## src/rtl/mem_bus_arbiter_if.sv

```systemverilog
// Fetch/data request, response and memory bus bundle for mem_bus_arbiter.
// master: arbiter side (drives responses and bus); slave: everything else.
interface mem_bus_arbiter_if;
  logic        ireq_valid;
  logic [63:0] ireq_addr;
  logic        iresp_ready;
  logic [31:0] iresp_data;
  logic        dreq_valid;
  logic [63:0] dreq_addr;
  logic        dreq_write;
  logic [2:0]  dreq_size;
  logic [7:0]  dreq_strobe;
  logic [63:0] dreq_data;
  logic        dresp_ready;
  logic [63:0] dresp_data;
  logic        bus_valid;
  logic        bus_write;
  logic [63:0] bus_addr;
  logic [2:0]  bus_size;
  logic [7:0]  bus_strobe;
  logic [63:0] bus_wdata;
  logic        bus_ready;
  logic [63:0] bus_rdata;

  modport master (
    input  ireq_valid, ireq_addr,
    input  dreq_valid, dreq_addr, dreq_write,
    input  dreq_size, dreq_strobe, dreq_data,
    input  bus_ready, bus_rdata,
    output iresp_ready, iresp_data,
    output dresp_ready, dresp_data,
    output bus_valid, bus_write, bus_addr,
    output bus_size, bus_strobe, bus_wdata
  );

  modport slave (
    output ireq_valid, ireq_addr,
    output dreq_valid, dreq_addr, dreq_write,
    output dreq_size, dreq_strobe, dreq_data,
    output bus_ready, bus_rdata,
    input  iresp_ready, iresp_data,
    input  dresp_ready, dresp_data,
    input  bus_valid, bus_write, bus_addr,
    input  bus_size, bus_strobe, bus_wdata
  );
endinterface

```

## src/rtl/mem_bus_arbiter.sv

```systemverilog
// Shares one memory bus between fetch and data ports; D wins unless fetch starved.
// Ports: clk, reset (async, active-low), io (mem_bus_arbiter_if.master).
module mem_bus_arbiter #(
  parameter int MAX_D_STREAK = 4
) (
  input  logic              clk,
  input  logic              reset,
  mem_bus_arbiter_if.master io
);

  localparam logic [1:0] IDLE   = 2'd0;
  localparam logic [1:0] BUSY_I = 2'd1;
  localparam logic [1:0] BUSY_D = 2'd2;
  localparam logic [1:0] DRAIN  = 2'd3;

  localparam logic [3:0] STREAK_MAX = 4'(MAX_D_STREAK);

  logic [1:0]  state;
  logic [3:0]  streak;
  logic        b_valid;
  logic        b_write;
  logic [63:0] b_addr;
  logic [2:0]  b_size;
  logic [7:0]  b_strobe;
  logic [63:0] b_wdata;

  logic forced_i;
  logic grant_d;
  logic grant_i;

  always_comb begin
    forced_i = io.ireq_valid && (streak == STREAK_MAX);
    grant_d  = (state == IDLE) && io.dreq_valid && !forced_i;
    grant_i  = (state == IDLE) && !grant_d && io.ireq_valid;
  end

  assign io.bus_valid  = b_valid;
  assign io.bus_write  = b_write;
  assign io.bus_addr   = b_addr;
  assign io.bus_size   = b_size;
  assign io.bus_strobe = b_strobe;
  assign io.bus_wdata  = b_wdata;

  // A fetch whose valid drops in the completing cycle is a flush:
  // the response is discarded.
  always_comb begin
    io.iresp_ready = 1'b0;
    io.iresp_data  = '0;
    io.dresp_ready = 1'b0;
    io.dresp_data  = '0;
    if (state == BUSY_I && io.bus_ready && io.ireq_valid) begin
      io.iresp_ready = 1'b1;
      io.iresp_data  = b_addr[2] ? io.bus_rdata[63:32]
                                 : io.bus_rdata[31:0];
    end
    if (state == BUSY_D && io.bus_ready) begin
      io.dresp_ready = 1'b1;
      io.dresp_data  = io.bus_rdata;
    end
  end

  always_ff @(posedge clk or negedge reset) begin
    if (!reset) begin
      state    <= IDLE;
      streak   <= '0;
      b_valid  <= 1'b0;
      b_write  <= 1'b0;
      b_addr   <= '0;
      b_size   <= '0;
      b_strobe <= '0;
      b_wdata  <= '0;
    end else begin
      unique case (state)
        IDLE: begin
          if (grant_d) begin
            state    <= BUSY_D;
            b_valid  <= 1'b1;
            b_write  <= io.dreq_write;
            b_addr   <= io.dreq_addr;
            b_size   <= io.dreq_size;
            b_strobe <= io.dreq_write ? io.dreq_strobe : 8'h00;
            b_wdata  <= io.dreq_data;
            if (!io.ireq_valid)
              streak <= '0;
            else if (streak != STREAK_MAX)
              streak <= streak + 4'd1;
          end else if (grant_i) begin
            state    <= BUSY_I;
            streak   <= '0;
            b_valid  <= 1'b1;
            b_write  <= 1'b0;
            b_addr   <= io.ireq_addr;
            b_size   <= 3'd2;
            b_strobe <= 8'h00;
            b_wdata  <= '0;
          end else begin
            streak <= '0;
          end
        end
        BUSY_I, BUSY_D, DRAIN: begin
          if (io.bus_ready) begin
            state    <= IDLE;
            b_valid  <= 1'b0;
            b_write  <= 1'b0;
            b_addr   <= '0;
            b_size   <= '0;
            b_strobe <= '0;
            b_wdata  <= '0;
          end else if (state == BUSY_I && !io.ireq_valid) begin
            // Flushed fetch: keep the bus request up until it lands.
            state <= DRAIN;
          end
        end
        default: state <= IDLE;
      endcase
    end
  end

endmodule

```

## src/flat_wrapper.sv

```systemverilog
// flat-port wrapper written by rule: the top's interface ports become plain ports
module mem_bus_arbiter_flat 
#(
  parameter int MAX_D_STREAK = 4
)
  (clk, reset, io_ireq_valid, io_ireq_addr, io_dreq_valid, io_dreq_addr, io_dreq_write, io_dreq_size, io_dreq_strobe, io_dreq_data, io_bus_ready, io_bus_rdata, io_iresp_ready, io_iresp_data, io_dresp_ready, io_dresp_data, io_bus_valid, io_bus_write, io_bus_addr, io_bus_size, io_bus_strobe, io_bus_wdata);
  mem_bus_arbiter_if io_i ();
  input  logic clk;
  input  logic reset;
  input wire logic [$bits(io_i.ireq_valid)-1:0] io_ireq_valid;
  input wire logic [$bits(io_i.ireq_addr)-1:0] io_ireq_addr;
  input wire logic [$bits(io_i.dreq_valid)-1:0] io_dreq_valid;
  input wire logic [$bits(io_i.dreq_addr)-1:0] io_dreq_addr;
  input wire logic [$bits(io_i.dreq_write)-1:0] io_dreq_write;
  input wire logic [$bits(io_i.dreq_size)-1:0] io_dreq_size;
  input wire logic [$bits(io_i.dreq_strobe)-1:0] io_dreq_strobe;
  input wire logic [$bits(io_i.dreq_data)-1:0] io_dreq_data;
  input wire logic [$bits(io_i.bus_ready)-1:0] io_bus_ready;
  input wire logic [$bits(io_i.bus_rdata)-1:0] io_bus_rdata;
  output wire logic [$bits(io_i.iresp_ready)-1:0] io_iresp_ready;
  output wire logic [$bits(io_i.iresp_data)-1:0] io_iresp_data;
  output wire logic [$bits(io_i.dresp_ready)-1:0] io_dresp_ready;
  output wire logic [$bits(io_i.dresp_data)-1:0] io_dresp_data;
  output wire logic [$bits(io_i.bus_valid)-1:0] io_bus_valid;
  output wire logic [$bits(io_i.bus_write)-1:0] io_bus_write;
  output wire logic [$bits(io_i.bus_addr)-1:0] io_bus_addr;
  output wire logic [$bits(io_i.bus_size)-1:0] io_bus_size;
  output wire logic [$bits(io_i.bus_strobe)-1:0] io_bus_strobe;
  output wire logic [$bits(io_i.bus_wdata)-1:0] io_bus_wdata;
  assign io_i.ireq_valid = io_ireq_valid;
  assign io_i.ireq_addr = io_ireq_addr;
  assign io_i.dreq_valid = io_dreq_valid;
  assign io_i.dreq_addr = io_dreq_addr;
  assign io_i.dreq_write = io_dreq_write;
  assign io_i.dreq_size = io_dreq_size;
  assign io_i.dreq_strobe = io_dreq_strobe;
  assign io_i.dreq_data = io_dreq_data;
  assign io_i.bus_ready = io_bus_ready;
  assign io_i.bus_rdata = io_bus_rdata;
  assign io_iresp_ready = io_i.iresp_ready;
  assign io_iresp_data = io_i.iresp_data;
  assign io_dresp_ready = io_i.dresp_ready;
  assign io_dresp_data = io_i.dresp_data;
  assign io_bus_valid = io_i.bus_valid;
  assign io_bus_write = io_i.bus_write;
  assign io_bus_addr = io_i.bus_addr;
  assign io_bus_size = io_i.bus_size;
  assign io_bus_strobe = io_i.bus_strobe;
  assign io_bus_wdata = io_i.bus_wdata;
  mem_bus_arbiter #(.MAX_D_STREAK(MAX_D_STREAK)) u_core (.clk(clk), .reset(reset), .io(io_i));
endmodule
```

## config.mk

```make
export PLATFORM = asap7
export DESIGN_NAME = mem_bus_arbiter_flat
export DESIGN_NICKNAME = d
export VERILOG_FILES = /design/src/rtl/mem_bus_arbiter_if.sv /design/src/rtl/mem_bus_arbiter.sv /design/src/flat_wrapper.sv
export SDC_FILE = /design/constraint.sdc
export NUM_CORES = 1
export LEC_CHECK = 0
export CAP_MARGIN = 10
export CELL_PAD_IN_SITES_DETAIL_PLACEMENT = 1
export CELL_PAD_IN_SITES_GLOBAL_PLACEMENT = 1
export CORE_MARGIN = 1
export CORE_UTILIZATION = 45
export CORNER = TC
export CTS_CLUSTER_DIAMETER = 10
export DETAILED_ROUTE_END_ITERATION = 12
export DONT_BUFFER_PORTS = 1
export HOLD_SLACK_MARGIN = 15.0
export MAX_ROUTING_LAYER = M5
export PLACE_DENSITY = 0.82
export RECOVER_POWER = 50
export SLEW_MARGIN = 15
export SYNTH_ARGS = -nofsm -noshare
export SYNTH_HDL_FRONTEND = slang
export SYNTH_SLANG_ARGS = --single-unit
```

## constraint.sdc

```tcl
# times in ps, capacitances in fF
create_clock -name clk -period 607 [get_ports clk]
set_input_delay 60.7 -clock clk [delete_from_list [all_inputs] [get_ports clk]]
set_output_delay 60.7 -clock clk [all_outputs]
set_load 5 [all_outputs]
```

==> out/summary.txt, run 1 <==
R2R Path Start -> u_core.state[0]
Cell area after synthesis -> 106.9 sq um
Largest net degree at the start of global routing -> 148
Final instance area -> 147.6 sq um
H-Tree Depth -> 4
Post-CTS Repair Setup Buffers -> 0
Post-synth top flop -> DFFASRHQNx1
Post-CTS Hold Buffers -> 186
Sequential share of the synthesized area -> 0.5212
Die area -> 303.2 sq um
Clk_skew -> 5.743 ps
Gr ovfl total -> 0
DRT M2 WL -> 1.122 mm
TritonCTS Sinks -> 147
RSZ-0062 raised after global routing -> false
Sw frac -> 0.4597
GRT Overall Usage -> 0.1793
Final min period -> 458.0 ps
CTS tree -> done
Largest family of logic cells by synthesized area -> compound AO/OA/AOI/OAI gates
Die Span Y -> 17.41 um
# IOs -> 512
Simple-Gate Fraction of Synth Area -> 0.1210
Area growth from synthesis to layout -> 38.01%
Worst-Skew Late Latency -> 85 ps
# rows -> 56
Via density -> 7.571
Int Power -> 854.9 uW
Routed wire length -> 4.365 mm
Largest area contributor in the netlist -> DFFASRHQNx1
Leak pwr -> 0.1081 uW
Vias -> 10140
Hold Vio Cnt, Final -> 0
Antenna Nets Post-Route -> 0
Post-synth cell types -> 30
Worst-margin pin slew -> 693.6 ps
Fin util -> 0.6363
# DRC -> 0
# setup viols final -> 0
Hold path start -> io_ireq_addr[46]
XOR/XNOR Fraction of Synth Area -> 0.001500
Clock slew at reported path FFs -> 16 ps
Dpl hpwl -> 2.350 mm
Routed wire per std cell -> 3.260 um
Mapped Cells -> 685
Sum Neg Setup Slack -> 0 ps
Initial DRC count -> 254
Max cap viols -> 1
#FFs+latches synth -> 147
Port Buffers -> 0
Routed wl M4 -> 706 um
Net Sw Power -> 727.3 uW
Worst Path Max Fanout -> 101
Clock power share -> 0.165
Drt first pass iters -> 6
CP startpoint -> u_core.state[0]
CP Class -> flip-flop to flip-flop
FMAX -> 2.183 GHz
Total Power -> 1582 uW
GPL Wtd Cong -> 0.6776
P per Cell Area -> 10720 mW/mm^2
Crit. End Element -> flip-flop
Share of layout cells above drive strength 1 -> 0.5892
Total placed instance area -> 112.4 sq um
Failing checks -> capacitance limit, slew limit
HP Class -> primary input to flip-flop
Compound-Gate Fraction of Synth Area -> 0.2490
Chip Width -> 17.41 um
Clock Path Buffers -> 2
Nets -> 1487
Synth warn -> 1
Number of diodes -> 0
Max IR drop VDD -> 0.003316 V
Reg power frac -> 0.286
Slew Limit Fails -> 148
Async SR Flop Fraction -> 1.000
Slew margin rel. -> -1.167
Period utilization -> 0.7545
Synth top area share -> 0.5212
Clock root cell -> BUFx4
Adder-Cell Fraction of Synth Area -> 0
CP startpoint kind -> flip-flop
Synth top cells by count -> INVx1 (149), DFFASRHQNx1 (147), AND2x2 (129)
Top area cells in the synthesized netlist -> DFFASRHQNx1 (52%), AND2x2 (11%), AO222x2 (10%)
Vias in the first global route -> 8184
Required time worst endpoint -> 671 ps
Crit path DAT -> 522 ps
Core outline area -> 231.9 sq um
Comb pwr share -> 0.548
Status -> complete, but fails checks
Initial core utilization -> 0.4611
Syn Area/Cell -> 0.1561 sq um
Clock buffer count from CTS -> 17
Fillers -> 1734
Most common cell in the netlist -> INVx1
M3 wire length -> 2.140 mm
First-pass GRT wire length -> 5.109 mm
through the flow:
stage | instances | hold WS [ps] | setup WS [ps]
2_1_floorplan | 831 | 39.54 | 324.3
3_5_place_dp | 894 | 42.56 | 220.9
3_3_place_gp | 894 | 42.41 | 226.7
6_report | 1339 | 4.036 | 149.0
4_1_cts | 1112 | -16.65 | 152.2
5_1_grt | 1339 | -1.906 | 132.6
state kept, by name, summed over array words and instances, names as in the netlist:
signal                count
u_core.state              2
u_core.io.bus_size        3
u_core.streak             4
u_core.io.bus_write       1
u_core.io.bus_strobe      8
u_core.io.bus_wdata      64
u_core.io.bus_addr       64
u_core.io.bus_valid       1
power by group through the flow:
| stage | clock network, uW | logic (uW) | registers [uW] |
|---|---|---|---|
| after CTS | 256 | 749 | 442 |
| final | 261 | 868 | 453 |
| after floorplan | 0 | 647 | 439 |
| after global placement | 0 | 664 | 444 |
| after global routing | 269 | 890 | 457 |
| after detailed placement | 0 | 668 | 447 |
worst paths after layout:
path | cells past startpoint | slack (ps) | to
worst max-delay path | 6 | 149 | u_core.io.bus_strobe[0]
worst min-delay path | 2 | 4 | u_core.io.bus_addr[46]
worst max register to register | 6 | 149 | u_core.io.bus_strobe[0]
worst min register to register | 1 | 64 | u_core.streak[3]
max in group asynchronous | 3 | 303 | u_core.io.bus_wdata[32]
min in group asynchronous | 3 | 142 | u_core.io.bus_addr[49]
cells in the final DEF (no fill, tap or decap), types with 3 or more instances in the layout:
cell / instances
BUFx2: 413
INVx1: 149
DFFASRHQNx1: 147
TIEHIx1: 147
AND2x2: 129
AO22x2: 67
AO222x2: 64
AO21x1: 36
BUFx10: 17
AO32x1: 5
INVx4: 4
INVx6: 4
BUFx3: 4
AND3x1: 3
NAND2x1: 3
AO32x2: 3
OA21x2: 3
INVx3: 3
BUFx6f: 3
area by class of cell:
| type | count | area, sq um | area share |
|---|---|---|---|
| sequential | 147 | 55.72 | 0.3777 |
| multi-input combinational | 333 | 39.66 | 0.2688 |
| timing repair buffer | 419 | 30.95 | 0.2098 |
| inverter | 149 | 6.517 | 0.04417 |
| tie | 147 | 6.430 | 0.04358 |
| clock buffer | 19 | 3.514 | 0.02381 |
| tap | 112 | 3.266 | 0.02213 |
| clock inverter | 13 | 1.487 | 0.01008 |
critical path, cell delays in order, from the launching register on:
cell,delay [ps]
DFFASRHQNx1,85
NAND2x1,43
OR3x2,46
NAND2x2,64
BUFx10,64
AO32x2,58
BUFx2,21
layer usage:
layer  part of all wire  GRT usage  up-vias
M7                    0          -        -
M6                    0          -        0
M5                0.091    0.07407        0
M4                 0.16    0.07858      337
M3                 0.49     0.2860     1243
M2                 0.26     0.2396     5305
M1                    -          -     3253
cell families (layout without fill, tap and decap cells):
family,count (synthesis),after routing
xor+xnor,1,1
compound gates,187,187
other cells,1,147
flops,147,147
buf+inv,204,600
simple gates,145,145
Note: power is estimated with default switching activity, not from simulation.
==> run 2: changes to the inputs <==
clock period = 460 ps   (was 607 ps; I/O delays follow)
==> out/summary.txt, run 2 (synthesis gave the netlist of run 1 again) <==
Slew Limit Fails -> 94
Routed wire length -> 4.608 mm
Worst-Skew Late Latency -> 86 ps
H-Tree Depth -> 4
Clock root cell -> BUFx4
Final min period -> 448.2 ps
Leak pwr -> 0.1095 uW
Via density -> 7.682
Routed wire per std cell -> 3.436 um
Drt first pass iters -> 5
Worst-margin pin slew -> 425.1 ps
# IOs -> 512
Clock slew at reported path FFs -> 21 ps
Initial DRC count -> 314
Slew margin rel. -> -0.3284
Max IR drop VDD -> 0.005107 V
Hold Vio Cnt, Final -> 50
FMAX -> 2.231 GHz
Chip Width -> 17.41 um
HP Class -> primary input to flip-flop
Number of diodes -> 0
R2R Path Start -> u_core.state[0]
# rows -> 56
Hold Path Sink -> u_core.io.bus_addr[60]
CP Class -> flip-flop to flip-flop
Hold_ws -> -12.98 ps
# setup viols final -> 0
R2R cell count -> 8
M3 usage -> 0.2921
Crit path DAT -> 515 ps
Dpl hpwl -> 2.368 mm
Fin util -> 0.6415
Antenna Nets Post-Route -> 0
Port Buffers -> 0
GRT Overall Usage -> 0.1823
Vias -> 10300
First-pass GRT wire length -> 5.215 mm
M2 GRT Util -> 0.2362
Core outline area -> 231.9 sq um
GPL Wtd Cong -> 0.6725
Reg-to-Reg End -> u_core.io.bus_addr[50]
Largest net degree at the start of global routing -> 140
RSZ-0062 raised after global routing -> false
Share of layout cells above drive strength 1 -> 0.5899
Area growth from synthesis to layout -> 39.12%
Total Power -> 2147 uW
Worst Hold Depth -> 2
Worst Path Max Fanout -> 139
Die area -> 303.2 sq um
Clock buffer count from CTS -> 17
Fillers -> 1754
Die Span Y -> 17.41 um
Period utilization -> 0.9745
GRT busiest layer -> M3
R2R Setup Slk -> 12 ps
Required time worst endpoint -> 527 ps
Sum Neg Setup Slack -> 0 ps
Hold path start -> io_ireq_addr[60]
TritonCTS Sinks -> 147
Initial core utilization -> 0.4611
Vias in the first global route -> 8337
# DRC -> 0
Crit. End Element -> flip-flop
Nets -> 1489
Gr ovfl total -> 0
Status -> complete, but fails checks
Commonest non-fill, non-tap cells in the layout -> BUFx2 (412), INVx1 (149), DFFASRHQNx1 (147), TIEHIx1 (147), AND2x2 (129)
Failing checks -> hold timing, slew limit
P per Cell Area -> 14440 mW/mm^2
Clock Path Buffers -> 2
M4 usage -> 0.08362
Commonest non-fill, non-tap cell in the layout -> BUFx2
CP startpoint kind -> flip-flop
Clk_skew -> 6.352 ps
Max cap viols -> 0
CTS tree -> done
## run 2: changes by cell type in the layout (fill, tap and decap cells not counted), sizes merged
cell,delta
BUF,+2
CKINVDC,+2
INV,-2
## run 2: how the worst max path moves through the flow
stage                                   endpoint  cells after the start                  start
after floorplan                io_dresp_data[10]                      5        u_core.state[1]
final                     u_core.io.bus_addr[50]                      8        u_core.state[0]
after CTS                      io_dresp_data[23]                      4        u_core.state[1]
after global placement         io_dresp_data[23]                      4        u_core.state[1]
after detailed placement       io_dresp_data[23]                      4        u_core.state[1]
after global routing           io_iresp_data[23]                      4  u_core.io.bus_addr[2]
## run 2: critical path: stages, from the launching register on
cell         delay [ps]
DFFASRHQNx1          89
NAND2x1              45
OR3x2                48
NAND2x2              13
BUFx10               41
AO222x2              59
BUFx2                19
BUFx2                16
BUFx2                17
## run 2: timing repair
item / CTS / global route
setup buffers: 0 / 0
hold buffers: 188 / 224
hold endpoints to repair: 294 / 146
## run 2: layout make-up
type                       count  area, sq um  share of cell area
sequential                   147        55.72              0.3746
timing repair buffer         421        31.11              0.2092
tap                          112        3.266             0.02196
clock buffer                  19        3.776             0.02539
inverter                     149        6.517             0.04381
clock inverter                13        2.260             0.01519
tie                          147        6.430             0.04323
multi-input combinational    333        39.66              0.2666
## run 2: routing by layer
| metal | vias up | wire length [um] |
|---|---|---|
| M1 | 3257 | - |
| M2 | 5412 | 1173 |
| M3 | 1279 | 2273 |
| M4 | 354 | 712 |
| M5 | 0 | 448 |
| M6 | 0 | 0 |
| M7 | - | 0 |
## run 2: metrics by stage
step / area, sq um / setup WS, ps / instances
final: 148.7 / 11.75 / 1341
after CTS: 132.6 / 35.99 / 1117
after global placement: 112.7 / 131.7 / 897
after floorplan: 113.3 / 192.0 / 831
after detailed placement: 112.7 / 128.6 / 897
after global routing: 148.7 / 17.25 / 1341
## run 2: report_power, final
group	switching (uW)	internal (uW)
registers	71.7	528
clock network	192	192
logic	727	437
total	991	1160
==> run 3: changes to the inputs <==
--- a/constraint.sdc
+++ b/constraint.sdc
@@ -4,2 +4,2 @@
 set_output_delay 46 -clock clk [all_outputs]
-set_load 5 [all_outputs]
+set_load 0.5 [all_outputs]
==> out/summary.txt, run 3 (synthesis gave the netlist of run 1 again) <==
Max cap viols -> 0
Int Power -> 1144 uW
# setup viols final -> 0
Hold Vio Cnt, Final -> 47
Fillers -> 1766
CP Class -> flip-flop to primary output
Leak pwr -> 0.1086 uW
Reg power frac -> 0.333
GRT Overall Usage -> 0.1758
HP Class -> primary input to flip-flop
Initial core utilization -> 0.4611
GPL Wtd Cong -> 0.6755
Slew Limit Fails -> 143
Dpl hpwl -> 2.397 mm
Clock buffer count from CTS -> 17
Die area -> 303.2 sq um
Commonest non-fill, non-tap cell in the layout -> BUFx2
Worst Path Max Fanout -> 34
Clock root cell -> BUFx4
Clock slew at reported path FFs -> 17 ps
Worst Hold Depth -> 2
Worst path max stage delay -> 118 ps
Area growth from synthesis to layout -> 38.80%
Net Sw Power -> 654.6 uW
Antenna Nets Post-Route -> 0
Clock Path Buffers -> 2
Required time worst endpoint -> 414 ps
Crit path DAT -> 373 ps
Period utilization -> 0.9106
CTS tree -> done
Crit. End Element -> primary output
Gr ovfl total -> 0
Via density -> 7.601
Total placed instance area -> 112.7 sq um
CP startpoint kind -> flip-flop
P per Cell Area -> 12120 mW/mm^2
Hold_ws -> -10.86 ps
Failing checks -> hold timing, slew limit
Initial DRC count -> 264
Port Buffers -> 0
Max IR drop VDD -> 0.004189 V
First-pass GRT wire length -> 5.046 mm
Nets -> 1488
R2R cell count -> 8
Drt first pass iters -> 4
Comb pwr share -> 0.466
Worst-Skew Late Latency -> 85 ps
Sum Neg Setup Slack -> 0 ps
# DRC -> 0
Area of the multi-input gates -> 39.72 sq um
Core outline area -> 231.9 sq um
Chip Width -> 17.41 um
FMAX -> 2.387 GHz
Sw frac -> 0.3639
Vias -> 10180
Largest net degree at the start of global routing -> 97
RSZ-0062 raised after global routing -> false
Final min period -> 418.9 ps
Clock power share -> 0.202
Number of diodes -> 0
# IOs -> 512
Status -> complete, but fails checks
Worst-margin pin slew -> 372.9 ps
Share of layout cells above drive strength 1 -> 0.5901
Critical path's slowest cell -> INVx1
Vias in the first global route -> 8105
TritonCTS Sinks -> 147
Register area -> 55.72 sq um
Clk_skew -> 5.537 ps
Critical-path cell list -> BUFx3 -> INVx1 -> AO21x1 -> AND2x2
Final instance area -> 148.4 sq um
Routed wire length -> 4.470 mm
H-Tree Depth -> 4
# rows -> 56
Slew margin rel. -> -0.1653
Routed wire per std cell -> 3.338 um
Die Span Y -> 17.41 um
Commonest non-fill, non-tap cells in the layout -> BUFx2 (411), INVx1 (149), DFFASRHQNx1 (147), TIEHIx1 (147), AND2x2 (129)
run 3: cell count changes in the layout (fill, tap and decap cells not counted):
cell and delta:
CKINVDCx6p67 -2, NAND2x1 -1, CKINVDCx5p33 +2, INVx6 -3, INVx4 +3, BUFx8 +1
INVx3 +1, INVx8 -3, NAND2x2 +1, BUFx2 -1
run 3: per-stage QoR:
stage               utilization  hold slack, ps  total power [uW]  worst slack [ps]  instances
floorplan                     -           24.84              1125             202.6        831
global placement         0.4862           27.11              1158             134.7        897
detailed placement       0.4862           26.83              1168             128.8        897
CTS                      0.5701          -32.85              1624             43.38       1114
global route             0.6400          -15.75              1843             23.95       1339
finish                   0.6400          -10.86              1799             41.14       1339
run 3: metal layers:
layer,up-vias,global-route usage,wire length [um]
M1,3254,-,-
M2,5352,0.2408,1153
M3,1232,0.2788,2201
M4,340,0.07432,689
M5,0,0.07113,426
M6,0,-,0
M7,-,-,0
run 3: path summary, 6_finish.rpt:
path	startpoint	to	slack (ps)
max	u_core.io.bus_addr[2]	io_iresp_data[26]	41
max reg2reg	u_core.state[0]	u_core.io.bus_addr[17]	75
min reg2reg	u_core.streak[0]	u_core.streak[0]	73
max in group asynchronous	reset	u_core.io.bus_addr[33]	134
min	io_ireq_addr[28]	u_core.io.bus_addr[28]	-11
min in group asynchronous	reset	u_core.io.bus_wdata[47]	73
run 3: area by class of cell:
cell class,count,area share
Tap cell,112,0.02201
Inverter,149,0.04392
Multi-Input combinational cell,333,0.2676
Clock inverter,11,0.01179
Sequential cell,147,0.3755
Timing Repair Buffer,420,0.2092
Tie cell,147,0.04333
Clock buffer,20,0.02663
run 3: what timing repair did:
item                      in CTS  in global routing
hold buffers                 186                225
setup buffers                  0                  0
hold endpoints to repair     294                147
run 3: power groups by stage:
| stage | Clock (uW) | Combinational (uW) | Sequential [uW] |
|---|---|---|---|
| 6_report | 363 | 838 | 598 |
| 5_1_grt | 374 | 867 | 603 |
| 4_1_cts | 356 | 685 | 583 |
| 3_5_place_dp | 0 | 578 | 590 |
| 3_3_place_gp | 0 | 571 | 587 |
| 2_1_floorplan | 0 | 546 | 580 |
run 3: worst max-delay path, delay by kind of cell (launching register included):
| family | cells | cell delay [ps] |
|---|---|---|
| and+or+nand+nor | 1 | 21 |
| DFF | 1 | 55 |
| buffers and inverters | 2 | 157 |
| AOI/OAI and AO/OA | 1 | 38 |
